<file path="src/rtl/arith_pkg.sv">
// Shared arithmetic definitions: FSM state type and the widest supported operand.
package arith_pkg;

  localparam int unsigned MAX_BITS = 32;

  typedef enum logic [1:0] {
    IDLE = 2'd0,
    CALC = 2'd1,
    DONE = 2'd2
  } sub_state_t;

endpackage

</file>
<file path="src/rtl/fullsubtractor_bit.sv">
// Combinational one-bit full subtractor cell: d = a - b - bw with borrow out.
module fullsubtractor_bit (
  input  logic a,
  input  logic b,
  input  logic bw,
  output logic d,
  output logic bw_next
);

  always_comb begin
    d       = a ^ b ^ bw;
    bw_next = (~a & b) | (~(a ^ b) & bw);
  end

endmodule

</file>
<file path="src/rtl/serial_subtractor.sv">
// Bit-serial two's-complement subtractor, LSB first, one subtract cell reused BITS times.
module serial_subtractor
  import arith_pkg::*;
#(
  parameter int unsigned BITS = 4
) (
  input  logic            i_clk,
  input  logic            i_rst,
  input  logic            i_start,
  input  logic [BITS-1:0] i_a,
  input  logic [BITS-1:0] i_b,
  output logic            o_busy,
  output logic            o_done,
  output logic [BITS-1:0] o_diff,
  output logic            o_borrow,
  output logic            o_overflow
);

  localparam int unsigned CntW = (BITS > 1) ? $clog2(BITS) : 1;
  localparam logic [CntW-1:0] CntLast = CntW'(BITS - 1);

  if ((BITS < 2) || (BITS > MAX_BITS)) begin : gen_bits_check
    $error("serial_subtractor: BITS out of range 2..%0d", MAX_BITS);
  end

  sub_state_t      state_q, state_d;
  logic [BITS-1:0] a_q, a_d;
  logic [BITS-1:0] b_q, b_d;
  logic [BITS-1:0] r_q, r_d;
  logic [BITS-1:0] diff_q, diff_d;
  logic [1:0]      sign_q, sign_d;
  logic [CntW-1:0] cnt_q, cnt_d;
  logic            bw_q, bw_d;
  logic            borrow_q, borrow_d;
  logic            ovf_q, ovf_d;
  logic            start_ok;
  logic            cell_d;
  logic            cell_bw;

  fullsubtractor_bit u_cell (
    .a       (a_q[0]),
    .b       (b_q[0]),
    .bw      (bw_q),
    .d       (cell_d),
    .bw_next (cell_bw)
  );

  always_comb begin
    state_d  = state_q;
    a_d      = a_q;
    b_d      = b_q;
    r_d      = r_q;
    diff_d   = diff_q;
    sign_d   = sign_q;
    cnt_d    = cnt_q;
    bw_d     = bw_q;
    borrow_d = borrow_q;
    ovf_d    = ovf_q;
    start_ok = i_start && (state_q != CALC);

    unique case (state_q)
      IDLE: begin
        if (i_start) state_d = CALC;
      end
      CALC: begin
        a_d  = a_q >> 1;
        b_d  = b_q >> 1;
        r_d  = {cell_d, r_q[BITS-1:1]};
        bw_d = cell_bw;
        if (cnt_q == CntLast) begin
          state_d  = DONE;
          // Result registers take the final bit straight from the cell, not from r_q.
          diff_d   = {cell_d, r_q[BITS-1:1]};
          borrow_d = cell_bw;
          ovf_d    = (sign_q[1] != sign_q[0]) && (cell_d != sign_q[1]);
        end else begin
          cnt_d = cnt_q + CntW'(1);
        end
      end
      DONE: begin
        state_d = i_start ? CALC : IDLE;
      end
      default: state_d = IDLE;
    endcase

    if (start_ok) begin
      a_d    = i_a;
      b_d    = i_b;
      sign_d = {i_a[BITS-1], i_b[BITS-1]};
      cnt_d  = '0;
      bw_d   = 1'b0;
    end
  end

  always_ff @(posedge i_clk) begin
    if (i_rst) begin
      state_q  <= IDLE;
      a_q      <= '0;
      b_q      <= '0;
      r_q      <= '0;
      diff_q   <= '0;
      sign_q   <= '0;
      cnt_q    <= '0;
      bw_q     <= 1'b0;
      borrow_q <= 1'b0;
      ovf_q    <= 1'b0;
    end else begin
      state_q  <= state_d;
      a_q      <= a_d;
      b_q      <= b_d;
      r_q      <= r_d;
      diff_q   <= diff_d;
      sign_q   <= sign_d;
      cnt_q    <= cnt_d;
      bw_q     <= bw_d;
      borrow_q <= borrow_d;
      ovf_q    <= ovf_d;
    end
  end

  assign o_busy     = (state_q == CALC);
  assign o_done     = (state_q == DONE);
  assign o_diff     = diff_q;
  assign o_borrow   = borrow_q;
  assign o_overflow = ovf_q;

endmodule

</file>
<file path="config.mk">
export PLATFORM = asap7
export DESIGN_NAME = serial_subtractor
export DESIGN_NICKNAME = d
export VERILOG_FILES = /design/src/rtl/arith_pkg.sv /design/src/rtl/fullsubtractor_bit.sv /design/src/rtl/serial_subtractor.sv
export SDC_FILE = /design/constraint.sdc
export NUM_CORES = 1
export LEC_CHECK = 0
export ABC_AREA = 1
export BUFFER_PORTS_ARGS = -buffer_cell BUFx2_ASAP7_75t_R
export CAP_MARGIN = 0
export CORE_MARGIN = 1
export CORE_UTILIZATION = 57
export CORNER = WC
export CTS_BUF_LIST = BUFx16f_ASAP7_75t_R
export CTS_CLUSTER_DIAMETER = 5
export DETAILED_ROUTE_END_ITERATION = 8
export PLACE_DENSITY = 0.8
export SKIP_CTS_REPAIR_TIMING = 1
export SYNTH_ARGS = -nofsm -noshare
export SYNTH_HDL_FRONTEND = slang
export SYNTH_SLANG_ARGS = --single-unit
export TNS_END_PERCENT = 50
</file>
<file path="constraint.sdc">
# times in ps, capacitances in fF
create_clock -name i_clk -period 1140 [get_ports i_clk]
set_clock_uncertainty 5 [all_clocks]
set_input_delay 228 -clock i_clk [delete_from_list [all_inputs] [get_ports i_clk]]
set_output_delay 228 -clock i_clk [all_outputs]
set_load 1 [all_outputs]
</file>
==> Word-level counts from Yosys, hierarchy flattened <==
Cells that the tools add are included.
{ "totals": {"regBits": 25, "input_bits": 11, "elab_cells": 43} }
{ "op_classes": {"n_addsub": 1, "n_eq_ne": 8, "n_mux": 8, "n_bitwise": 8, "n_reduce_logical": 8} }
{ "op_table": {"columns": ["operator", "count"], "rows": [
  ["$mux 4", 4],
  ["$pmux 2 s3", 1],
  ["$reduce_and 2->1", 3],
  ["$eq 2x2->1 const B", 2],
  ["$mux 2", 2],
  ["$ne 2x1->1 const B", 2],
  ["$not 1->1", 3],
  ["$add 2x1->2 const B", 1],
  ["$and 1x1->1", 2],
  ["$eq 2x1->1 const B", 1],
  ["$logic_and 1x1->1", 2],
  ["$logic_not 2->1", 1],
  ["$ne 1x1->1", 2],
  ["$ne 2x2->1 const B", 1],
  ["$reduce_bool 2->1", 1],
  ["$reduce_or 2->1", 1],
  ["$xor 1x1->1", 2],
  ["$mux 1", 1],
  ["$or 1x1->1", 1]
]} }

==> Depth between registers and ports, before layout <==
Gate-level depths: netlist (run 1).
{ "depth": {"word_depth": 4, "ltp_mapped": 7, "mapped_depth_nobuf": 7} }

==> Modules after synthesis <==
From an unflattened synthesis (run 1), not the netlist that was laid out.
{ "hier_totals": {"hier_cells": 139, "hier_area_um2": 18.283} }
{ "by_module_without_submodules": {"columns": ["mod", "instances", "cells_per_inst", "area_each_um2", "seq_area_each_um2"], "rows": [
  ["serial_subtractor", 1, 136, 17.933, 6.998],
  ["fullsubtractor_bit", 1, 3, 0.350, 0.000]
]} }

==> Worst setup path before layout (run 1) <==
OpenSTA, ideal clock, no wires.
{ "synth_path": {"path_type": "register to register", "start": "reg bw_q", "end": "reg ovf_q (netlist: o_overflow)", "setup_ps": 29.4, "arrival_time_ps": 389.7, "required_time_ps": 1105.6, "setup_slack_ps": 715.8, "stages_incl_launch_ff": 8, "path_buffers": 0, "synth_period_minus_slack_ps": 424.2, "cell_sequence": "DFFHQNx1 INVx1 FAx1 NOR2x1 NAND2x1 NAND2x1 NOR2x2 NOR2x2"} }
{ "synth_between": {"elab_chain_len": 3} }
{ "synth_lines": {"columns": ["element", "line_no", "rtl"], "rows": [
  ["start: declaration", "serial_subtractor.sv:33", "logic bw_q, bw_d;"],
  ["start signal: assignment", "serial_subtractor.sv:115", "bw_q <= bw_d;"],
  ["$xor 1x1->1", "fullsubtractor_bit.sv:11", "d = a ^ b ^ bw;"],
  ["net cell_d", "serial_subtractor.sv:37", "logic cell_d;"],
  ["$ne 1x1->1", "serial_subtractor.sv:75", "ovf_d = (sign_q[1] != sign_q[0]) && (cell_d != sign_q[1]);"],
  ["$logic_and 1x1->1", "serial_subtractor.sv:75", null],
  ["end signal: assignment", "serial_subtractor.sv:117", "ovf_q <= ovf_d;"],
  ["end: declaration", "serial_subtractor.sv:35", "logic ovf_q, ovf_d;"]
]} }
The timed path passes the listed nets, and every way through them passes these cells.
A chain may end at the register's enable or synchronous reset.

==> Worst setup path in the final report (run 1) <==
{ "layout_path": {"start": "reg state_q[0]", "end": "out o_busy"} }
{ "layout_between": {"elab_chain_len": 1} }
{ "layout_lines": {"columns": ["element", "line_no", "rtl"], "rows": [
  ["start: declaration", "serial_subtractor.sv:26", "sub_state_t state_q, state_d;"],
  ["start signal: assignment", "serial_subtractor.sv:108", "state_q <= state_d;"],
  ["$eq 2x1->1", "serial_subtractor.sv:121", "assign o_busy = (state_q == CALC);"],
  ["end: declaration", "serial_subtractor.sv:12", "output logic o_busy,"]
]} }
No other way between the ends.

==> results of run 1 <==
-- metal layers --
metal  track usage (%)  vias to the layer above  part of all wire [%]
M4                1.98                       10                   6.8
M3                12.3                       37                    51
M5                1.95                        0                   3.4
M1                   -                      454                     -
M2                12.2                      562                    38
M7                   0                        -                     0
M6                   0                        0                     0
-- flip-flops by register name, summed over array words and instances, names as in the netlist --
signal	count
sign_q	2
bw_q	1
a_q	4
state_q	2
b_q	4
o_diff	4
cnt_q	2
o_overflow	1
o_borrow	1
r_q	3
-- report_power, final --
part / internal, mW / switching, mW / total, mW
sequential: 0.0210 / 0.00106 / 0.0222
clock: 0.0142 / 0.00649 / 0.0208
combinational: 0.00210 / 0.00345 / 0.00572
total: 0.0374 / 0.0110 / 0.0486
-- logic make-up (layout without fill, tap and decap cells) --
family | after synthesis | in the layout | share of synthesized area, %
compound gates | 35 | 35 | 21.8
fa+ha+maj | 1 | 1 | 1.12
flops | 24 | 24 | 38.3
simple gates | 48 | 48 | 28.0
buf+inv | 28 | 44 | 10.7
-- cell usage in the layout (no fill, tap or decap), drive strengths merged --
master,count
NAND3,1
NOR2,17
AO22,2
AOI21,22
OAI21,5
NOR3,6
FA,1
INV,23
AND2,3
AO21,3
NAND2,21
BUF,21
DFFHQN,24
OA21,3
-- final timing paths --
check	to	slack, ps	cells after the start
setup / recovery	o_busy	581	2
hold / removal	r_q[1]	77	1
setup reg to reg	o_overflow	691	7
hold reg to reg	r_q[1]	77	1
-- per-stage QoR --
step	instances	utilization, %	hold slack, ps
after floorplan	136	-	70.6
after global placement	189	65.8	72.9
after detailed placement	189	65.8	77.5
after CTS	192	69.0	77.7
after global routing	192	69.0	80.6
final	192	69.0	76.7
-- worst max-delay path, stage by stage, from the launching register on --
cell and delay, ps:
DFFHQNx1 150, NOR2x2 75, BUFx2 50
-- area by class of cell --
class	instances	area (µm²)
Tap cell	40	1.17
Timing Repair Buffer	18	1.31
Multi-Input combinational cell	84	9.30
Fill cell	169	9.40
Sequential cell	24	7.00
Clock buffer	3	0.962
Inverter	23	1.18
==> results.sh, run 1 <==
export IMPL_yosys_top_cells_area="DFFHQNx1 (38%), AOI21x1 (14%), NAND2x1 (9.1%)"
export IMPL_die_h_um=7.66
export IMPL_synth_area_per_cell_um2=0.134
export IMPL_ys_ff_latch=24
export IMPL_via_per_inst=5.54
export IMPL_wl_m2_um=101
export IMPL_crit_start="state_q[0]"
export IMPL_initial_utilization_pct=60.2
export IMPL_final_max_slew_viol_count=0
export IMPL_cts_sinks=24
export IMPL_syn_area_um2=18.3
export IMPL_synth_most_common_cell="DFFHQNx1"
export IMPL_nets=166
export IMPL_p_leak_nw=250
export IMPL_dp_slack_ps=635
export IMPL_io_pins=19
export IMPL_gr_usage_all_layers_pct=5.84
export IMPL_dpl_hpwl_um=214
export IMPL_min_from="r_q[1]"
export IMPL_fin_setup_tns_ps=0
export IMPL_synthTopCellsByCount="DFFHQNx1 (24), AOI21x1 (22), INVx1 (21)"
export IMPL_route_detailed_drc=0
export IMPL_netlist_instances=136
export IMPL_fin_crit_ps=559
export IMPL_fin_crit_sh_pct=49.0
export IMPL_wl_m4_um=18
export IMPL_cts_max_level=1
export IMPL_die_x_um=7.66
export IMPL_grt_pass1_vias=1057
export IMPL_cts_buffers=3
export IMPL_reg2reg_from="bw_q"
export IMPL_syn_to_final_growth_pct=14.6
export IMPL_p_total_uw=48.6
export IMPL_core_area_um2=30.3
export IMPL_dr_wl_m3_um=134
export IMPL_grt_pass1_wl_um=444
export IMPL_grt_remaining_overflow=0
export IMPL_cp_max_fo=9
export IMPL_tritoncts="built"
export IMPL_cts_root_buf="BUFx16f"
export IMPL_start_kind="flop"
export IMPL_slew_limit_headroom_pct=28.2
export IMPL_postRouteAntennaNets=0
export IMPL_drt_iter0_markers=7
export IMPL_setup_slack_ps=581
export IMPL_die_area_um2=58.7
export IMPL_cp_required_ps=907
export IMPL_place_area_um2=20.0
export IMPL_yosysWarnings=1
export IMPL_hp_class="flop to flop"
export IMPL_powerDensity_nw_per_um2=2320
export IMPL_rows=20
export IMPL_antenna_cells=0
export IMPL_portBuffers=18
export IMPL_vias=1063
export IMPL_seq_area_frac_synth_pct=38.3
export IMPL_synth_top_cell_by_area="DFFHQNx1"
export IMPL_critPathKind="flop to output port"
export IMPL_critPathArrivalTime_ps=326
export IMPL_yosysUniqueCellTypes=20
export IMPL_crit_path_end_kind="output port"
export IMPL_drv_cap=0
export IMPL_clkSlewWorstSetupHoldPaths_ps=15
export IMPL_finalSetupViolCount=0
export IMPL_fmax_ghz=1.79
export IMPL_grt_max_degree=18
export IMPL_synthFlopType="DFFHQNx1"
export IMPL_drt_wl_total_um=265
export IMPL_rsz0062_at_grt="no"
export IMPL_yosysTopAreaCellShare_pct=38.3
export IMPL_hold_viol_final=0
export IMPL_final_area_um2=20.9
export IMPL_async_flop_share_pct=0
export IMPL_first_pass_iters=2
export IMPL_ir_worst_vdd_v=0.00235
export IMPL_routedWlPerCell_um=1.38
export IMPL_clk_latency_ps=50
export IMPL_gp_congestion=0.510
export IMPL_status="completed"
export IMPL_drive_above_1_share_pct=23.7
export IMPL_tightestPinTransition_ps=230
export IMPL_syn_num_nets=148
export IMPL_clockBufferDepth=2
Power figures use the tool's default switching activity.
==> run 2: changes to the inputs <==
Clock period 1140 ps to 590 ps, I/O delays scaled along.
==> results.sh, run 2 (synthesis results as in run 1) <==
export IMPL_gr_usage_all_layers_pct=6.35
export IMPL_cp_required_ps=467
export IMPL_vias=1078
export IMPL_critPathArrivalTime_ps=325
export IMPL_start_kind="flop"
export IMPL_drt_wl_total_um=274
export IMPL_cp_endpoint="o_busy"
export IMPL_io_pins=19
export IMPL_path_cells="NOR2x2 -> BUFx2"
export IMPL_fin_crit_sh_pct=76.0
export IMPL_antenna_cells=0
export IMPL_finalSetupViolCount=0
export IMPL_rsz0062_at_grt="no"
export IMPL_r2r_slack_ps=170
export IMPL_gp_congestion=0.492
export IMPL_first_pass_iters=2
export IMPL_grt_pass1_vias=1117
export IMPL_die_h_um=7.66
export IMPL_syn_to_final_growth_pct=15.4
export IMPL_clkSlewWorstSetupHoldPaths_ps=17
export IMPL_routedWlPerCell_um=1.41
export IMPL_dr_wl_m3_um=135
export IMPL_p_leak_nw=252
export IMPL_final_max_slew_viol_count=0
export IMPL_seqPwrFrac_pct=44.5
export IMPL_whs_path_depth=1
export IMPL_cts_sinks=24
export IMPL_cts_max_level=1
export IMPL_postRouteAntennaNets=0
export IMPL_clkPwrFrac_pct=44.0
export IMPL_slew_limit_headroom_pct=44.2
export IMPL_die_x_um=7.66
export IMPL_layout_cells_most_common="DFFHQNx1"
export IMPL_dpl_hpwl_um=206
export IMPL_status="completed"
export IMPL_grt_remaining_overflow=0
export IMPL_p_sw_uw=22.9
export IMPL_hp_class="flop to flop"
export IMPL_cpPeakStageDelay_ps=150
export IMPL_drt_iter0_markers=23
export IMPL_r2r_cells=5
export IMPL_crit_start="state_q[0]"
export IMPL_final_cell_mix="DFFHQNx1 (24), AOI21x1 (22), INVx1 (21)"
export IMPL_fin_crit_ps=448
export IMPL_fmax_ghz=2.23
export IMPL_fin_setup_tns_ps=0
export IMPL_min_from="r_q[1]"
export IMPL_route_detailed_drc=0
export IMPL_drive_above_1_share_pct=24.7
export IMPL_tightestPinTransition_ps=178
export IMPL_slowest_stage="DFFHQNx1"
export IMPL_internal_power_uw=72.9
export IMPL_p_sw_share_pct=23.8
export IMPL_powerDensity_nw_per_um2=4560
export IMPL_die_area_um2=58.7
export IMPL_cts_buffers=3
export IMPL_core_area_um2=30.3
export IMPL_grt_pass1_wl_um=466
export IMPL_portBuffers=18
export IMPL_p_total_uw=96.0
export IMPL_cp_max_fo=9
export IMPL_tritoncts="built"
export IMPL_wl_m2_um=101
export IMPL_final_cell_count_no_fill=194
export IMPL_rows=20
export IMPL_n_fill_cell=161
export IMPL_ir_worst_vdd_v=0.00350
export IMPL_grt_max_degree=18
export IMPL_crit_path_end_kind="output port"
export IMPL_initial_utilization_pct=60.2
export IMPL_r2r_end="cnt_q[1]"
export IMPL_clockBufferDepth=2
export IMPL_clk_latency_ps=51
export IMPL_hold_viol_final=0
export IMPL_cts_root_buf="BUFx16f"
export IMPL_wl_m4_um=21
export IMPL_via_per_inst=5.56
export IMPL_comb_power_share_pct=11.5
export IMPL_nets=167
export IMPL_critPathKind="flop to output port"
export IMPL_reg2reg_from="state_q[0]"
export IMPL_drv_cap=0
export IMPL_placedCellCount=190
## run 2: cell types whose count changed in the layout (fill, tap and decap cells not counted), sizes merged
cell,delta
INV,+1
BUF,+1
## run 2: cell type report
class                           count  area, µm²  area share [%]
Clock buffer                        3      0.962            4.57
Multi-Input combinational cell     84       9.30            44.2
Sequential cell                    24       7.00            33.2
Timing Repair Buffer               19       1.39            6.57
Tap cell                           40       1.17            5.54
Inverter                           23       1.18            5.61
Clock inverter                      1     0.0729           0.346
## run 2: worst max-delay path, delay by kind of cell (launching register included)
kind | cells | cell delay [ps]
flops | 1 | 150
buf+inv | 1 | 49
simple gates | 1 | 73
## run 2: power groups by stage
stage / clock (mW) / combinational [mW] / sequential, mW
floorplan: 0 / 0.0103 / 0.0429
global placement: 0 / 0.0110 / 0.0436
detailed placement: 0 / 0.0111 / 0.0437
CTS: 0.0427 / 0.0112 / 0.0427
global route: 0.0438 / 0.0117 / 0.0428
finish: 0.0422 / 0.0111 / 0.0427
## run 2: routing by layer
metal  vias up  share of wire, %  global-route usage [%]
M1         457                 -                       -
M2         565                37                    12.1
M3          42                49                    12.7
M4          14               7.7                    2.76
M5           0               5.5                    3.61
M6           0                 0                       0
M7           -                 0                       0
## run 2: how the worst min path moves through the flow
stage / endpoint / slack, ps
6_report: r_q[1] / 77
5_1_grt: r_q[1] / 79
4_1_cts: r_q[1] / 77
3_5_place_dp: r_q[1] / 76
3_3_place_gp: r_q[1] / 73
2_1_floorplan: r_q[1] / 71
## run 2: through the flow
stage	setup slack [ps]	utilization [%]	area, µm²	hold WS, ps
floorplan	166	-	18.3	70.6
global placement	175	66.1	20.0	73.0
detailed placement	167	66.1	20.0	75.8
CTS	139	69.5	21.1	76.9
global route	128	69.5	21.1	78.7
finish	142	69.5	21.1	77.0
==> run 3: changes to the inputs <==
Settings changed: CORE_UTILIZATION 57 to 51, PLACE_DENSITY 0.8 to 0.76.
Clock period 590 ps to 370 ps, I/O delays scaled along.
==> results.sh, run 3 (synthesis results as in run 1) <==
export IMPL_finalSetupViolCount=0
export IMPL_drive_above_1_share_pct=26.6
export IMPL_cts_root_buf="BUFx16f"
export IMPL_critPathKind="flop to flop"
export IMPL_dp_slack_ps=9.16
export IMPL_antenna_cells=0
export IMPL_die_x_um=7.98
export IMPL_drt_iter0_markers=37
export IMPL_slew_limit_headroom_pct=62.8
export IMPL_postRouteAntennaNets=0
export IMPL_seqPwrFrac_pct=44.6
export IMPL_via_per_inst=5.35
export IMPL_grt_max_degree=13
export IMPL_layout_cells_most_common="DFFHQNx1"
export IMPL_clk_latency_ps=51
export IMPL_drv_cap=0
export IMPL_n_fill_cell=181
export IMPL_initial_utilization_pct=54.2
export IMPL_p_sw_uw=34.7
export IMPL_final_max_slew_viol_count=0
export IMPL_final_cell_mix="DFFHQNx1 (24), AOI21x1 (22), BUFx2 (22)"
export IMPL_dpl_hpwl_um=218
export IMPL_rows=21
export IMPL_hp_class="primary input to flop"
export IMPL_die_h_um=7.98
export IMPL_internal_power_uw=116
export IMPL_r2r_cells=8
export IMPL_r2r_end="o_overflow"
export IMPL_core_area_um2=33.7
export IMPL_cp_endpoint="o_overflow"
export IMPL_fin_crit_sh_pct=95.2
export IMPL_clkPwrFrac_pct=42.7
export IMPL_clkSlewWorstSetupHoldPaths_ps=15
export IMPL_start_kind="flop"
export IMPL_route_detailed_drc=0
export IMPL_cts_sinks=24
export IMPL_grt_remaining_overflow=0
export IMPL_ir_worst_vdd_v=0.00256
export IMPL_gp_congestion=0.483
export IMPL_cp_max_fo=4
export IMPL_rsz0062_at_grt="no"
export IMPL_setup_slack_ps=17.7
export IMPL_die_area_um2=63.7
export IMPL_status="completed"
export IMPL_routedWlPerCell_um=1.35
export IMPL_p_sw_share_pct=23.0
export IMPL_syn_to_final_growth_pct=17.5
export IMPL_grt_pass1_wl_um=475
export IMPL_tightestPinTransition_ps=119
export IMPL_p_leak_nw=259
export IMPL_crit_start="bw_q"
export IMPL_portBuffers=18
export IMPL_comb_power_share_pct=12.6
export IMPL_cp_required_ps=398
export IMPL_clockBufferDepth=2
export IMPL_fin_crit_ps=352
export IMPL_cts_buffers=3
export IMPL_vias=1069
export IMPL_fin_setup_tns_ps=0
export IMPL_hold_viol_final=0
export IMPL_crit_path_end_kind="flop"
export IMPL_drt_wl_total_um=270
export IMPL_nets=172
export IMPL_io_pins=19
export IMPL_powerDensity_nw_per_um2=7040
export IMPL_grt_pass1_vias=1114
export IMPL_reg2reg_from="bw_q"
export IMPL_fmax_ghz=2.84
export IMPL_critPathArrivalTime_ps=380
export IMPL_tritoncts="built"
export IMPL_cts_max_level=1
export IMPL_first_pass_iters=3
export IMPL_gr_usage_all_layers_pct=5.85
export IMPL_r2r_slack_ps=18
run 3: cell types whose count changed in the layout (fill, tap and decap cells not counted):
cell   delta
BUFx2     +3
BUFx3     +2
INVx3     -1
run 3: area by class of cell:
| class | instances | area (µm²) | area share (%) |
|---|---|---|---|
| multi-input cells | 84 | 9.30 | 43.4 |
| flip-flops and latches | 24 | 7.00 | 32.6 |
| repair buffers | 24 | 1.78 | 8.29 |
| well taps | 42 | 1.22 | 5.71 |
| inverters | 23 | 1.18 | 5.51 |
| clock buffers | 3 | 0.962 | 4.49 |
run 3: metal layers:
layer / wire [µm] / up-vias / GRT usage [%]
M1: - / 466 / -
M2: 116 / 552 / 13.1
M3: 125 / 38 / 10.8
M4: 15 / 13 / 1.90
M5: 12 / 0 / 2.99
M6: 0 / 0 / 0
M7: 0 / - / 0
run 3: worst min-delay path by stage:
| stage | start | endpoint | slack [ps] | cells past startpoint |
|---|---|---|---|---|
| after global placement | r_q[1] | r_q[1] | 73 | 1 |
| after detailed placement | r_q[1] | r_q[1] | 74 | 1 |
| after floorplan | r_q[1] | r_q[1] | 71 | 1 |
| final | i_rst | b_q[2] | 54 | 2 |
| after global routing | i_rst | b_q[2] | 56 | 2 |
| after CTS | i_rst | b_q[2] | 55 | 2 |
run 3: through the flow:
stage / total power, mW / cell area (µm²) / util, % / instances / hold slack (ps)
after CTS: 0.151 / 21.4 / 63.5 / 199 / 54.6
after global placement: 0.0874 / 20.4 / 60.6 / 196 / 73.5
after global routing: 0.155 / 21.4 / 63.7 / 200 / 56.0
after detailed placement: 0.0877 / 20.4 / 60.6 / 196 / 74.0
final: 0.151 / 21.4 / 63.7 / 200 / 53.8
after floorplan: 0.0847 / 18.3 / - / 136 / 70.6
run 3: worst max-delay path: stages (launching register included):
cell	delay (ps)
DFFHQNx1	82
INVx1	27
FAx1	71
BUFx3	42
NOR2x1	21
NAND2x1	19
NAND2x1	28
NOR2x2	23
NOR2x2	16
run 3: power groups by stage:
stage	combinational [mW]	sequential, mW	clock, mW
2_1_floorplan	0.0162	0.0684	0
3_3_place_gp	0.0186	0.0688	0
3_5_place_dp	0.0188	0.0689	0
4_1_cts	0.0189	0.0675	0.0649
5_1_grt	0.0202	0.0676	0.0674
6_report	0.0191	0.0674	0.0645
